--- config.mk ---
export PLATFORM = ihp-sg13g2
export DESIGN_NAME = mem_port_arbiter_flat
export DESIGN_NICKNAME = d
export VERILOG_FILES = /design/src/rtl/mem_port_arbiter_pkg.sv /design/src/rtl/mem_port_arbiter_if.sv /design/src/rtl/mem_port_arbiter_rr_arbiter.sv /design/src/rtl/mem_port_arbiter.sv /design/src/flat_wrapper.sv
export SDC_FILE = /design/constraint.sdc
export NUM_CORES = 1
export LEC_CHECK = 0
export ABC_AREA = 1
export BUFFER_PORTS_ARGS = -buffer_cell sg13g2_buf_2
export CELL_PAD_IN_SITES_DETAIL_PLACEMENT = 1
export CELL_PAD_IN_SITES_GLOBAL_PLACEMENT = 1
export CORE_MARGIN = 17
export CORE_UTILIZATION = 30
export CTS_CLUSTER_DIAMETER = 150
export DETAILED_ROUTE_END_ITERATION = 16
export PLACE_DENSITY_LB_ADDON = 0.1
export SETUP_SLACK_MARGIN = 0.15
export SLEW_MARGIN = 10
export SYNTH_ARGS = -nofsm -noshare
export SYNTH_HDL_FRONTEND = slang
export SYNTH_SLANG_ARGS = --single-unit
--- constraint.sdc ---
create_clock -name clk -period 1.49 [get_ports clk]
set_clock_uncertainty 0.2 [all_clocks]
set_input_delay 0.149 -clock clk [delete_from_list [all_inputs] [get_ports clk]]
set_output_delay 0.149 -clock clk [all_outputs]
set_load 0.005 [all_outputs]
--- src/rtl/mem_port_arbiter_pkg.sv ---
// mem_arb_pkg: shared constants and sizing helpers for the memory-port arbiter.
//   ARB_FIXED / ARB_RR : arbitration mode selectors.
//   clog2()            : ceiling log2, used to size port indices.
//   idx_w()            : port-index width, never below 1 so NUM_PORTS=1 still has a legal vector.
//   be_w()             : byte-enable width for a given data width.
package mem_arb_pkg;

    localparam int ARB_FIXED = 0;
    localparam int ARB_RR    = 1;

    function automatic int clog2(input int n);
        int r;
        r = 0;
        while ((1 << r) < n) r++;
        return r;
    endfunction

    function automatic int idx_w(input int n);
        return (n > 1) ? clog2(n) : 1;
    endfunction

    function automatic int be_w(input int data_w);
        return data_w / 8;
    endfunction

endpackage

--- src/rtl/mem_port_arbiter_if.sv ---
// mem_port_arbiter_if: requester-side and memory-side bus of the arbiter.
//   req_*      : flattened per-port request fields (port i at [i*W +: W]).
//   req_ready  : one-hot grant.
//   resp_*     : one-hot response strobe plus shared read data.
//   mem_*      : pipelined cache-style memory port with global stall.
// slave  = the arbiter's view, master = the environment's view.
interface mem_port_arbiter_if
    import mem_arb_pkg::*;
#(
    parameter int NUM_PORTS = 2,
    parameter int ADDR_W    = 32,
    parameter int DATA_W    = 32
);
    localparam int BE_W = be_w(DATA_W);

    logic [NUM_PORTS-1:0]        req_valid;
    logic [NUM_PORTS*ADDR_W-1:0] req_addr;
    logic [NUM_PORTS*BE_W-1:0]   req_we;
    logic [NUM_PORTS*DATA_W-1:0] req_din;
    logic [NUM_PORTS-1:0]        req_ready;
    logic [NUM_PORTS-1:0]        resp_valid;
    logic [DATA_W-1:0]           resp_dout;
    logic [ADDR_W-1:0]           mem_addr;
    logic [BE_W-1:0]             mem_we;
    logic                        mem_re;
    logic [DATA_W-1:0]           mem_din;
    logic [DATA_W-1:0]           mem_dout;
    logic                        mem_stall;

    modport slave (
        input  req_valid, req_addr, req_we, req_din, mem_dout, mem_stall,
        output req_ready, resp_valid, resp_dout, mem_addr, mem_we, mem_re, mem_din
    );

    modport master (
        output req_valid, req_addr, req_we, req_din, mem_dout, mem_stall,
        input  req_ready, resp_valid, resp_dout, mem_addr, mem_we, mem_re, mem_din
    );

endinterface

--- src/rtl/mem_port_arbiter_rr_arbiter.sv ---
// rr_arbiter: picks one requester per enabled cycle.
//   clk, reset : clock, synchronous active-high reset.
//   req        : request vector.
//   advance    : grant enable (low while the memory stalls or in reset).
//   gnt        : one-hot grant, zero when advance is low.
//   gnt_idx    : binary index of the winner (valid whenever any req is set).
// Fixed mode: lowest index wins. Round-robin: search starts at the pointer and
// wraps; the pointer moves to winner+1 on every grant.
module rr_arbiter
    import mem_arb_pkg::*;
#(
    parameter int NUM_PORTS = 2,
    parameter int ARB_MODE  = ARB_RR,
    parameter int IDX_W     = idx_w(NUM_PORTS)
) (
    input  logic                 clk,
    input  logic                 reset,
    input  logic [NUM_PORTS-1:0] req,
    input  logic                 advance,
    output logic [NUM_PORTS-1:0] gnt,
    output logic [IDX_W-1:0]     gnt_idx
);

    logic [IDX_W-1:0] ptr_q, ptr_d;
    logic             found;
    int               cand;

    // Scan NUM_PORTS candidates starting at the pointer; first requester wins.
    always_comb begin
        found   = 1'b0;
        gnt_idx = '0;
        cand    = 0;
        for (int k = 0; k < NUM_PORTS; k++) begin
            cand = ((ARB_MODE == ARB_RR) ? int'(ptr_q) : 0) + k;
            if (cand >= NUM_PORTS) cand = cand - NUM_PORTS;
            for (int i = 0; i < NUM_PORTS; i++) begin
                if (!found && (i == cand) && req[i]) begin
                    found   = 1'b1;
                    gnt_idx = IDX_W'(i);
                end
            end
        end
    end

    always_comb begin
        gnt = '0;
        for (int i = 0; i < NUM_PORTS; i++)
            gnt[i] = advance && found && (gnt_idx == IDX_W'(i));
    end

    always_comb begin
        ptr_d = ptr_q;
        if ((ARB_MODE == ARB_RR) && advance && found)
            ptr_d = (int'(gnt_idx) == NUM_PORTS - 1) ? '0 : gnt_idx + 1'b1;
    end

    always_ff @(posedge clk) begin
        if (reset) ptr_q <= '0;
        else       ptr_q <= ptr_d;
    end

endmodule

--- src/rtl/mem_port_arbiter.sv ---
// mem_port_arbiter: merges NUM_PORTS requesters onto one pipelined memory port.
//   clk, reset : clock, synchronous active-high reset.
//   bus        : mem_port_arbiter_if.slave (requests, grants, responses, memory).
// Pipeline: grant in cycle N -> issue register drives memory in N+1 ->
// response strobe in N+2. A memory stall freezes every register and
// suppresses grants and response strobes.
module mem_port_arbiter
    import mem_arb_pkg::*;
#(
    parameter int NUM_PORTS = 2,
    parameter int ADDR_W    = 32,
    parameter int DATA_W    = 32,
    parameter int ARB_MODE  = ARB_RR
) (
    input logic             clk,
    input logic             reset,
    mem_port_arbiter_if.slave bus
);

    localparam int IDX_W = idx_w(NUM_PORTS);
    localparam int BE_W  = be_w(DATA_W);

    logic                 advance;
    logic [NUM_PORTS-1:0] gnt;
    logic [IDX_W-1:0]     gnt_idx;

    logic                 issue_valid_q, issue_valid_d;
    logic [IDX_W-1:0]     issue_port_q,  issue_port_d;
    logic [ADDR_W-1:0]    addr_q,        addr_d;
    logic [BE_W-1:0]      we_q,          we_d;
    logic [DATA_W-1:0]    din_q,         din_d;
    logic                 resp_pending_q, resp_pending_d;
    logic [IDX_W-1:0]     resp_port_q,    resp_port_d;

    // Reset also blocks grants so no request is consumed while state is cleared.
    assign advance = !bus.mem_stall && !reset;

    rr_arbiter #(
        .NUM_PORTS (NUM_PORTS),
        .ARB_MODE  (ARB_MODE),
        .IDX_W     (IDX_W)
    ) u_arb (
        .clk     (clk),
        .reset   (reset),
        .req     (bus.req_valid),
        .advance (advance),
        .gnt     (gnt),
        .gnt_idx (gnt_idx)
    );

    always_comb begin
        issue_valid_d  = issue_valid_q;
        issue_port_d   = issue_port_q;
        addr_d         = addr_q;
        we_d           = we_q;
        din_d          = din_q;
        resp_pending_d = resp_pending_q;
        resp_port_d    = resp_port_q;
        if (advance) begin
            // Memory accepted whatever the issue stage held.
            resp_pending_d = issue_valid_q;
            resp_port_d    = issue_port_q;
            issue_valid_d  = |gnt;
            if (|gnt) issue_port_d = gnt_idx;
            for (int i = 0; i < NUM_PORTS; i++) begin
                if (gnt[i]) begin
                    addr_d = bus.req_addr[i*ADDR_W +: ADDR_W];
                    we_d   = bus.req_we[i*BE_W +: BE_W];
                    din_d  = bus.req_din[i*DATA_W +: DATA_W];
                end
            end
        end
    end

    always_ff @(posedge clk) begin
        if (reset) begin
            issue_valid_q  <= 1'b0;
            issue_port_q   <= '0;
            addr_q         <= '0;
            we_q           <= '0;
            din_q          <= '0;
            resp_pending_q <= 1'b0;
            resp_port_q    <= '0;
        end else begin
            issue_valid_q  <= issue_valid_d;
            issue_port_q   <= issue_port_d;
            addr_q         <= addr_d;
            we_q           <= we_d;
            din_q          <= din_d;
            resp_pending_q <= resp_pending_d;
            resp_port_q    <= resp_port_d;
        end
    end

    always_comb begin
        bus.req_ready  = gnt;
        bus.resp_valid = '0;
        for (int i = 0; i < NUM_PORTS; i++)
            bus.resp_valid[i] = advance && resp_pending_q && (resp_port_q == IDX_W'(i));
        bus.resp_dout  = bus.mem_dout;
        bus.mem_re     = issue_valid_q && (we_q == '0);
        bus.mem_we     = issue_valid_q ? we_q : '0;
        bus.mem_addr   = addr_q;
        bus.mem_din    = din_q;
    end

endmodule
--- src/flat_wrapper.sv ---
// flat-port wrapper written by rule: the top's interface ports become plain ports
module mem_port_arbiter_flat import mem_arb_pkg::*;
#(
    parameter int NUM_PORTS = 2,
    parameter int ADDR_W    = 32,
    parameter int DATA_W    = 32,
    parameter int ARB_MODE  = ARB_RR
)
  (clk, reset, bus_req_valid, bus_req_addr, bus_req_we, bus_req_din, bus_mem_dout, bus_mem_stall, bus_req_ready, bus_resp_valid, bus_resp_dout, bus_mem_addr, bus_mem_we, bus_mem_re, bus_mem_din);
  mem_port_arbiter_if #(.NUM_PORTS(NUM_PORTS), .ADDR_W(ADDR_W), .DATA_W(DATA_W)) bus_i ();
  input logic clk;
  input logic reset;
  input wire logic [$bits(bus_i.req_valid)-1:0] bus_req_valid;
  input wire logic [$bits(bus_i.req_addr)-1:0] bus_req_addr;
  input wire logic [$bits(bus_i.req_we)-1:0] bus_req_we;
  input wire logic [$bits(bus_i.req_din)-1:0] bus_req_din;
  input wire logic [$bits(bus_i.mem_dout)-1:0] bus_mem_dout;
  input wire logic [$bits(bus_i.mem_stall)-1:0] bus_mem_stall;
  output wire logic [$bits(bus_i.req_ready)-1:0] bus_req_ready;
  output wire logic [$bits(bus_i.resp_valid)-1:0] bus_resp_valid;
  output wire logic [$bits(bus_i.resp_dout)-1:0] bus_resp_dout;
  output wire logic [$bits(bus_i.mem_addr)-1:0] bus_mem_addr;
  output wire logic [$bits(bus_i.mem_we)-1:0] bus_mem_we;
  output wire logic [$bits(bus_i.mem_re)-1:0] bus_mem_re;
  output wire logic [$bits(bus_i.mem_din)-1:0] bus_mem_din;
  assign bus_i.req_valid = bus_req_valid;
  assign bus_i.req_addr = bus_req_addr;
  assign bus_i.req_we = bus_req_we;
  assign bus_i.req_din = bus_req_din;
  assign bus_i.mem_dout = bus_mem_dout;
  assign bus_i.mem_stall = bus_mem_stall;
  assign bus_req_ready = bus_i.req_ready;
  assign bus_resp_valid = bus_i.resp_valid;
  assign bus_resp_dout = bus_i.resp_dout;
  assign bus_mem_addr = bus_i.mem_addr;
  assign bus_mem_we = bus_i.mem_we;
  assign bus_mem_re = bus_i.mem_re;
  assign bus_mem_din = bus_i.mem_din;
  mem_port_arbiter #(.NUM_PORTS(NUM_PORTS), .ADDR_W(ADDR_W), .DATA_W(DATA_W), .ARB_MODE(ARB_MODE)) u_core (.clk(clk), .reset(reset), .bus(bus_i));
endmodule
==> flow_metrics.tcl, run 1 <==
set metrics [dict create \
    status "complete, but fails checks" \
    violations "fanout limit" \
    placed_area_mm2 0.0105 \
    initial_core_util_pct 30.6 \
    grt_pass1_vias 6141 \
    cp_data_required_time_ns 1.14 \
    fillers 1935 \
    drv_slew 0 \
    vias 5526 \
    wirelength_um 27300 \
    synth-seq-cells 73 \
    path_clk_slew_ns 0.03 \
    min_period_ns 1.31 \
    worst_pin_slew_ns 0.188 \
    yosys.area.top_type_share_pct 43.9 \
    die_h_um 199 \
    drv_fanout 1 \
    final_hold_viol_count 0 \
    grt_antenna_before_repair 0 \
    globalRoutemetal2Util_pct 24.2 \
    ant_nets 0 \
    metal3_usage_pct 13.6 \
    period_share_pct 87.8 \
    slew_headroom_pct 92.5 \
    synthTopCellsByArea "dfrbpq_1, a21oi_1, nand2_1, inv_1, nand4_1" \
    place.detailed.hpwl_um 20100 \
    finalCoreUtilization_pct 51.6 \
    p_sw_mw 1.12 \
    busiest_layer "Metal2" \
    drtIter0Drc 334 \
    wl_per_cell_um 24.8 \
    die_w_um 199 \
    final_cell_area_mm2 0.0138 \
    tap_cells 0 \
    syn_area_mm2 0.00815 \
    row_count 43 \
    multiInputGateArea_mm2 0.00306 \
    regArea_mm2 0.00358 \
    endpoint_kind "output pin" \
    numClockSinks 73 \
    critPathKind "flop to output pin" \
    worstPathArrival_ns 0.96 \
    p_leak_nw 801 \
    via_per_inst 5.01 \
    drc 0 \
    clockBufferDepth 2 \
    timing.final.ws_setup_ns 0.181 \
    p_int_mw 4.88 \
    setup_viol 0 \
    dr.pass1.iters 4 \
    cts_max_level 4 \
    syn_inst 640 \
    ctsRootBufferMaster "buf_8" \
    num_io_pins 278 \
    port_buffers 213 \
    grt_usage_pct 9.23 \
    seq_area_frac_synth_pct 43.9 \
    hold_path_class "primary input to flop" \
    power.share.clock_pct 38.9 \
    overflow 0 \
    nets 1270 \
    start_kind "flop" \
    cts_tree "built" \
    yosys_warnings 1 \
    grt_pass1_wl_um 42000 \
    comb_power_share_pct 13.9 \
    use_metal4_pct 0.269 \
    power-per-cell-area_mw_per_mm2 436 \
    yosysTopAreaCell "dfrbpq_1" \
    fp.coreArea_mm2 0.0267 \
    synthDistinctLibCells 19 \
    sw_frac_of_total_pct 18.7 \
    path_max_fanout 3 \
    dieArea_mm2 0.0395 \
    seq_power_share_pct 47.2 \
    diodes 0 \
    tns_ns 0 \
    clkLatencyLatePin_ns 0.29 \
    drive_gt1_share_pct 23.9 \
    cap_violations 0 \
    rsz0062_at_grt "yes" \
    finalWeightedCongestion 0.554 \
    place_ws_ns 0.0477 \
    area_growth_pct 68.9 \
    max_freq_mhz 764 \
    numCtsBuffers 17 \
    grt_start_max_net_pins 17 \
    syn_area_per_cell_um2 12.7 \
    peakVddDrop_mv 4.49 \
]
## logic make-up (layout without fill, tap and decap cells)
| family | Yosys count | in the layout | share of synthesized area [%] |
|---|---|---|---|
| AO/OA/AOI/OAI | 141 | 141 | 15.7 |
| buffers and inverters | 216 | 606 | 18.7 |
| flip-flops | 73 | 73 | 43.9 |
| other | 1 | 73 | 0.0890 |
| AND/OR/NAND/NOR | 209 | 209 | 21.6 |
## final timing paths
path,start,end,slack (ns),depth (start not counted)
setup / recovery,u_core.u_arb.ptr_q,bus_req_ready[1],0.18,6
hold / removal,bus_req_valid[1],u_core.bus.mem_addr[21],0.007,4
setup reg to reg,u_core.u_arb.ptr_q,u_core.bus.mem_din[25],0.23,10
hold reg to reg,u_core.issue_port_q,u_core.resp_port_q,0.09,2
## layer usage
layer   wire [um]  up-vias  share of wire [%]
Metal1          -     2903                  -
Metal2      15700     2524                 58
Metal3      11200       99                 41
Metal4        416        0                1.5
Metal5          0        -                  0
## power groups by stage
| stage | Sequential, mW | Clock [mW] | Combinational [mW] |
|---|---|---|---|
| after global routing | 2.85 | 2.47 | 0.922 |
| after CTS | 2.84 | 2.39 | 0.806 |
| after global placement | 2.86 | 0 | 0.565 |
| final | 2.84 | 2.34 | 0.836 |
| after floorplan | 2.85 | 0 | 0.300 |
| after detailed placement | 2.86 | 0 | 0.576 |
## repair_timing
item / 4_1_cts / 5_1_grt
hold endpoints to repair: 71 / 0
endpoints found under the setup margin: 41 / 44
setup buffers: 6 / 7
pin swaps: 2 / 4
hold buffers: 138 / 0
gates resized for setup: 5 / 20
## worst max-delay path, stage by stage (launching register included)
cell and delay, ns:
dfrbpq_1 0.19, inv_2 0.03, nand2_2 0.04, nand2_2 0.11, buf_2 0.11, nor2_2 0.08, buf_2 0.11
## final cells by class
cell class	count	share of cell area (%)
clock buffer	17	5.44
multi-input combinational	350	22.2
tie	73	3.85
clock inverter	7	0.277
inverter	133	5.36
timing repair buffer	449	36.9
sequential	73	26.0
## placed cells by master, fill, tap and decap left out
| cell | netlist | final |
|---|---|---|
| inv_2 | 0 | 1 |
| buf_16 | 0 | 17 |
| buf_1 | 51 | 73 |
| buf_2 | 20 | 228 |
| nand2b_1 | 2 | 2 |
| nand2_2 | 2 | 3 |
| inv_1 | 132 | 138 |
| nor2_2 | 2 | 2 |
| tiehi | 1 | 73 |
| nor3_1 | 2 | 2 |
| dfrbpq_1 | 73 | 73 |
| buf_4 | 4 | 3 |
| inv_8 | 0 | 1 |
| nor4_2 | 0 | 1 |
| a21oi_1 | 122 | 122 |
| dlygate4sd3_1 | 0 | 138 |
| a22oi_1 | 2 | 2 |
| buf_8 | 8 | 7 |
| nand3_1 | 13 | 13 |
| nand4_1 | 53 | 53 |
| nand2_1 | 134 | 133 |
| o21ai_1 | 17 | 17 |
## cell usage after synthesis
| master | n |
|---|---|
| buf_4 | 4 |
| nand2_2 | 2 |
| dfrbpq_1 | 73 |
| nand3_1 | 13 |
| a22oi_1 | 2 |
| inv_4 | 1 |
| nor4_1 | 1 |
| nand2_1 | 134 |
| buf_2 | 20 |
| o21ai_1 | 17 |
| tiehi | 1 |
| nand4_1 | 53 |
| buf_1 | 51 |
| inv_1 | 132 |
| a21oi_1 | 122 |
| nor3_1 | 2 |
| buf_8 | 8 |
| nor2_2 | 2 |
| nand2b_1 | 2 |
## state kept, by name, summed over array words and instances (netlist names)
register	count
u_core.issue_port_q	1
u_core.resp_pending_q	1
u_core.we_q	4
u_core.bus.mem_din	32
u_core.issue_valid_q	1
u_core.resp_port_q	1
u_core.bus.mem_addr	32
u_core.u_arb.ptr_q	1
## metrics by stage
stage	power, mW	hold WS, ns	instances
after floorplan	3.15	0.0571	712
after global placement	3.42	0.0839	927
after detailed placement	3.44	0.0838	927
after CTS	6.03	0.000464	1095
after global routing	6.24	0.00617	1102
final	6.01	0.00676	1102
(Power assumes the default switching activity.)
==> run 2, diff against run 1 <==
==> constraint.sdc (replaced) <==
create_clock -name clk -period 1.49 [get_ports clk]
set_clock_uncertainty 0.2 [all_clocks]
set_input_delay 0.2235 -clock clk [delete_from_list [all_inputs] [get_ports clk]]
set_output_delay 0.2235 -clock clk [all_outputs]
set_load 0.005 [all_outputs]
==> run 2 against run 1 <==
Compared with the run above: die area unchanged; global-route usage down 0.51 points; largest power group unchanged; utilization down 4.1 points; the run still ends with fanout limit unresolved; clock-buffer cell count unchanged; power down 2.0%; sequential power about the same; routed wire length down 5.9%.
==> flow_metrics.tcl, run 2 (same netlist as run 1, synthesis figures left out) <==
set metrics [dict create \
    slew_headroom_pct 92.0 \
    diodes 0 \
    vias 5158 \
    p_leak_nw 860 \
    via_per_inst 4.98 \
    grt_pass1_wl_um 39200 \
    wl_per_cell_um 24.8 \
    nets 1204 \
    layout_common_cells "buf_2, inv_1, nand2_1" \
    timing.final.ws_setup_ns 0.124 \
    period_share_pct 91.7 \
    place_ws_ns -0.0340 \
    violations "fanout limit" \
    grt_start_max_net_pins 17 \
    grt_pass1_vias 5674 \
    critPathKind "flop to output pin" \
    cp_data_required_time_ns 1.07 \
    cts_tree "built" \
    worstPathArrival_ns 0.94 \
    final_cell_area_mm2 0.0127 \
    finalCoreUtilization_pct 47.5 \
    cts_max_level 4 \
    dr.pass1.iters 4 \
    clockBufferDepth 2 \
    drv_fanout 1 \
    path_max_fanout 3 \
    place_inst 924 \
    fp.coreArea_mm2 0.0267 \
    globalRoutemetal2Util_pct 22.6 \
    use_metal4_pct 0.358 \
    finalWeightedCongestion 0.571 \
    initial_core_util_pct 30.6 \
    hold_path_class "primary input to flop" \
    numClockSinks 73 \
    hold_slack_ns 0.00507 \
    rsz0062_at_grt "yes" \
    die_h_um 199 \
    start_kind "flop" \
    final_cells 1036 \
    cp_slowest_cell "dfrbpq_2" \
    grt_antenna_before_repair 0 \
    cap_violations 0 \
    metal3_usage_pct 13.0 \
    final_hold_viol_count 0 \
    clkLatencyLatePin_ns 0.30 \
    place.detailed.hpwl_um 20000 \
    ctsRootBufferMaster "buf_8" \
    path_clk_slew_ns 0.03 \
    crit_path_max_incr_delay_ns 0.19 \
    min_period_ns 1.37 \
    tap_cells 0 \
    row_count 43 \
    ant_nets 0 \
    overflow 0 \
    power-per-cell-area_mw_per_mm2 465 \
    die_w_um 199 \
    drv_slew 0 \
    endpoint_kind "output pin" \
    final_common_cell "buf_2" \
    port_buffers 213 \
    status "complete, but fails checks" \
    grt_usage_pct 8.72 \
    worst_pin_slew_ns 0.201 \
    drtIter0Drc 242 \
    peakVddDrop_mv 10.4 \
    wirelength_um 25700 \
    numCtsBuffers 17 \
    finalPower_mw 5.89 \
    area_growth_pct 55.5 \
    tns_ns 0 \
    path_cells "inv_2 -> nand2_2 -> nand2_2 -> nor2_2 -> buf_8 -> buf_8" \
    busiest_layer "Metal2" \
    drive_gt1_share_pct 26.4 \
    setup_viol 0 \
    num_io_pins 278 \
    placed_area_mm2 0.0104 \
    drc 0 \
    dieArea_mm2 0.0395 \
    max_freq_mhz 732 \
]
-- run 2: final cells by class --
type,count,area (um^2)
clock buffer,17,749
clock inverter,7,38.1
fill,1974,14000
inverter,133,733
multi-input combinational,350,3050
sequential,73,3580
tie,73,530
timing repair buffer,383,4000
-- run 2: path summary, 6_finish.rpt --
| check | slack, ns | from | endpoint | cells after the start |
|---|---|---|---|---|
| worst max-delay path | 0.12 | u_core.u_arb.ptr_q | bus_req_ready[1] | 6 |
| worst min-delay path | 0.005 | bus_req_din[12] | u_core.bus.mem_din[12] | 5 |
| worst max register to register | 0.15 | u_core.u_arb.ptr_q | u_core.we_q[3] | 11 |
| worst min register to register | 0.09 | u_core.issue_port_q | u_core.resp_port_q | 2 |
-- run 2: critical path, delay by kind of cell, from the launching register on --
| kind | cells | cell delay, ns |
|---|---|---|
| and+or+nand+nor | 3 | 0.26 |
| DFF | 1 | 0.19 |
| buffers and inverters | 3 | 0.19 |
-- run 2: timing repair --
action,CTS,global route
hold buffers,71,0
gates resized for setup,14,24
setup buffers,12,5
setup endpoints to repair,16,59
hold endpoints to repair,58,0
pin swaps,4,8
-- run 2: metal layers --
layer | routed length [um] | part of all wire [%]
Metal5 | 0 | 0
Metal4 | 415 | 1.6
Metal3 | 10700 | 42
Metal2 | 14600 | 57
-- run 2: where the power goes --
part           internal [mW]  total, mW  switching, mW
combinational          0.377      0.718          0.340
clock                   1.62       2.33          0.712
sequential              2.79       2.84         0.0438
==> run 3, diff against run 2 <==
--- a/config.mk
+++ b/config.mk
@@ -13,6 +13,7 @@
 export CORE_UTILIZATION = 30
 export CTS_CLUSTER_DIAMETER = 150
 export DETAILED_ROUTE_END_ITERATION = 16
+export GPL_ROUTABILITY_DRIVEN = 1
 export PLACE_DENSITY_LB_ADDON = 0.1
 export SETUP_SLACK_MARGIN = 0.15
 export SLEW_MARGIN = 10
==> constraint.sdc (replaced) <==
create_clock -name clk -period 1.2 [get_ports clk]
set_clock_uncertainty 0.2 [all_clocks]
set_input_delay 0.18 -clock clk [delete_from_list [all_inputs] [get_ports clk]]
set_output_delay 0.18 -clock clk [all_outputs]
set_load 0.005 [all_outputs]
==> run 3 against run 2 <==
Compared with the run above: first-iteration DRC count is 5.0% higher; largest cell class unchanged; utilization is 7.6 points higher; critical endpoint unchanged; the flow finishes with violations (fanout limit, setup timing); hold slack improved by 0.0080 ns; die area stayed put; critical path depth increased by 1; register-to-register slack got worse by 0.19 ns; non-clock buffer count is 84 higher; power is 29% higher.
==> flow_metrics.tcl, run 3 (same netlist as run 1, synthesis figures left out) <==
set metrics [dict create \
    die_h_um 199 \
    tap_cells 0 \
    grt_pass1_vias 6135 \
    via_per_inst 5.03 \
    wirelength_um 28400 \
    grt_start_max_net_pins 17 \
    path_clk_slew_ns 0.03 \
    max_freq_mhz 769 \
    min_period_ns 1.30 \
    grt_antenna_before_repair 0 \
    r2r-end "u_core.bus.mem_addr[14]" \
    path_max_fanout 3 \
    final_hold_viol_count 0 \
    final_common_cell "buf_2" \
    initial_core_util_pct 30.6 \
    layout_common_cells "buf_2, dlygate4sd3_1, inv_1" \
    p_int_mw 6.18 \
    min_path_cells 3 \
    dr.pass1.iters 4 \
    area_growth_pct 80.5 \
    numCtsBuffers 17 \
    overflow 0 \
    comb_power_share_pct 15.8 \
    cap_violations 0 \
    status "complete, but fails checks" \
    finalCoreUtilization_pct 55.1 \
    worst_pin_slew_ns 0.193 \
    num_io_pins 278 \
    peakVddDrop_mv 25.1 \
    vias 5628 \
    place.detailed.hpwl_um 20500 \
    rr_worst_depth 11 \
    placed_area_mm2 0.0113 \
    clockBufferDepth 2 \
    drv_fanout 1 \
    r2r_slack_ns -0.04 \
    fp.coreArea_mm2 0.0267 \
    numClockSinks 73 \
    drv_slew 0 \
    grt_usage_pct 9.60 \
    start_kind "flop" \
    setup_viol 6 \
    cp_data_required_time_ns 0.82 \
    wl_per_cell_um 25.3 \
    violations "fanout limit, setup timing" \
    rsz0062_at_grt "yes" \
    cts_max_level 4 \
    drc 0 \
    hold_path_end "u_core.u_arb.ptr_q" \
    r2r-start "u_core.u_arb.ptr_q" \
    dieArea_mm2 0.0395 \
    drive_gt1_share_pct 31.9 \
    finalWeightedCongestion 0.552 \
    sw_frac_of_total_pct 18.6 \
    timing.final.ws_setup_ns -0.101 \
    clkLatencyLatePin_ns 0.29 \
    die_w_um 199 \
    grt_pass1_wl_um 43400 \
    port_buffers 213 \
    period_share_pct 108 \
    hold_path_class "primary input to flop" \
    min_from "reset" \
    worstPathArrival_ns 0.92 \
    place_inst 949 \
    place_ws_ns -0.137 \
    drtIter0Drc 254 \
    ctsRootBufferMaster "buf_8" \
    tns_ns -0.273 \
    slew_headroom_pct 92.3 \
    ant_nets 0 \
    power.share.clock_pct 37.8 \
    row_count 43 \
    p_sw_mw 1.41 \
    cts_tree "built" \
    nets 1288 \
    hold_slack_ns 0.0130 \
    endpoint_kind "output pin" \
    seq_power_share_pct 46.4 \
    final_cells 1120 \
    final_cell_area_mm2 0.0147 \
    diodes 0 \
    startpoint "u_core.u_arb.ptr_q" \
    power-per-cell-area_mw_per_mm2 516 \
    finalPower_mw 7.60 \
    critPathKind "flop to output pin" \
    p_leak_nw 762 \
]
## run 3: how the worst max path moves through the flow
stage | end | slack (ns) | cells after the start
floorplan | u_core.bus.mem_addr[13] | 0.09 | 10
global placement | u_core.bus.mem_addr[31] | -0.12 | 8
detailed placement | u_core.bus.mem_addr[29] | -0.14 | 8
CTS | bus_req_ready[1] | -0.17 | 7
global route | bus_req_ready[1] | -0.16 | 7
finish | bus_req_ready[1] | -0.10 | 7
## run 3: cell type report
| class | count | area [um^2] |
|---|---|---|
| inverter | 133 | 749 |
| tie | 73 | 530 |
| fill | 1888 | 12000 |
| multi-input combinational | 350 | 3260 |
| sequential | 73 | 3580 |
| clock inverter | 7 | 38.1 |
| clock buffer | 17 | 749 |
| timing repair buffer | 467 | 5810 |
## run 3: what timing repair did
action                                  CTS  global route
endpoints found under the hold margin    71             1
hold buffers                            131             1
endpoints found under the setup margin   76            78
gates resized for setup                  40            13
setup buffers                            10             5
pin swaps                                 8             3
## run 3: critical path: stages, from the launching register on
cell and delay (ns):
dfrbpq_1 0.18, inv_2 0.03, nand2_2 0.03, nand2_2 0.06, buf_8 0.09, nor2_2 0.06
buf_2 0.09, buf_2 0.08
## run 3: layer usage
layer / wire length, um / share of wire, % / vias up / global-route usage, %
Metal5: 9 / 0.032 / - / 0
Metal4: 604 / 2.1 / 2 / 0.436
Metal3: 10900 / 39 / 113 / 13.3
Metal2: 16800 / 59 / 2565 / 26.1
Metal1: - / - / 2948 / -
## run 3: power by group through the flow
stage | logic, mW | registers [mW] | clock network [mW]
6_report | 1.20 | 3.53 | 2.87
5_1_grt | 1.31 | 3.54 | 3.03
4_1_cts | 1.16 | 3.53 | 2.93
3_5_place_dp | 0.852 | 3.55 | 0
3_3_place_gp | 0.837 | 3.55 | 0
2_1_floorplan | 0.443 | 3.53 | 0
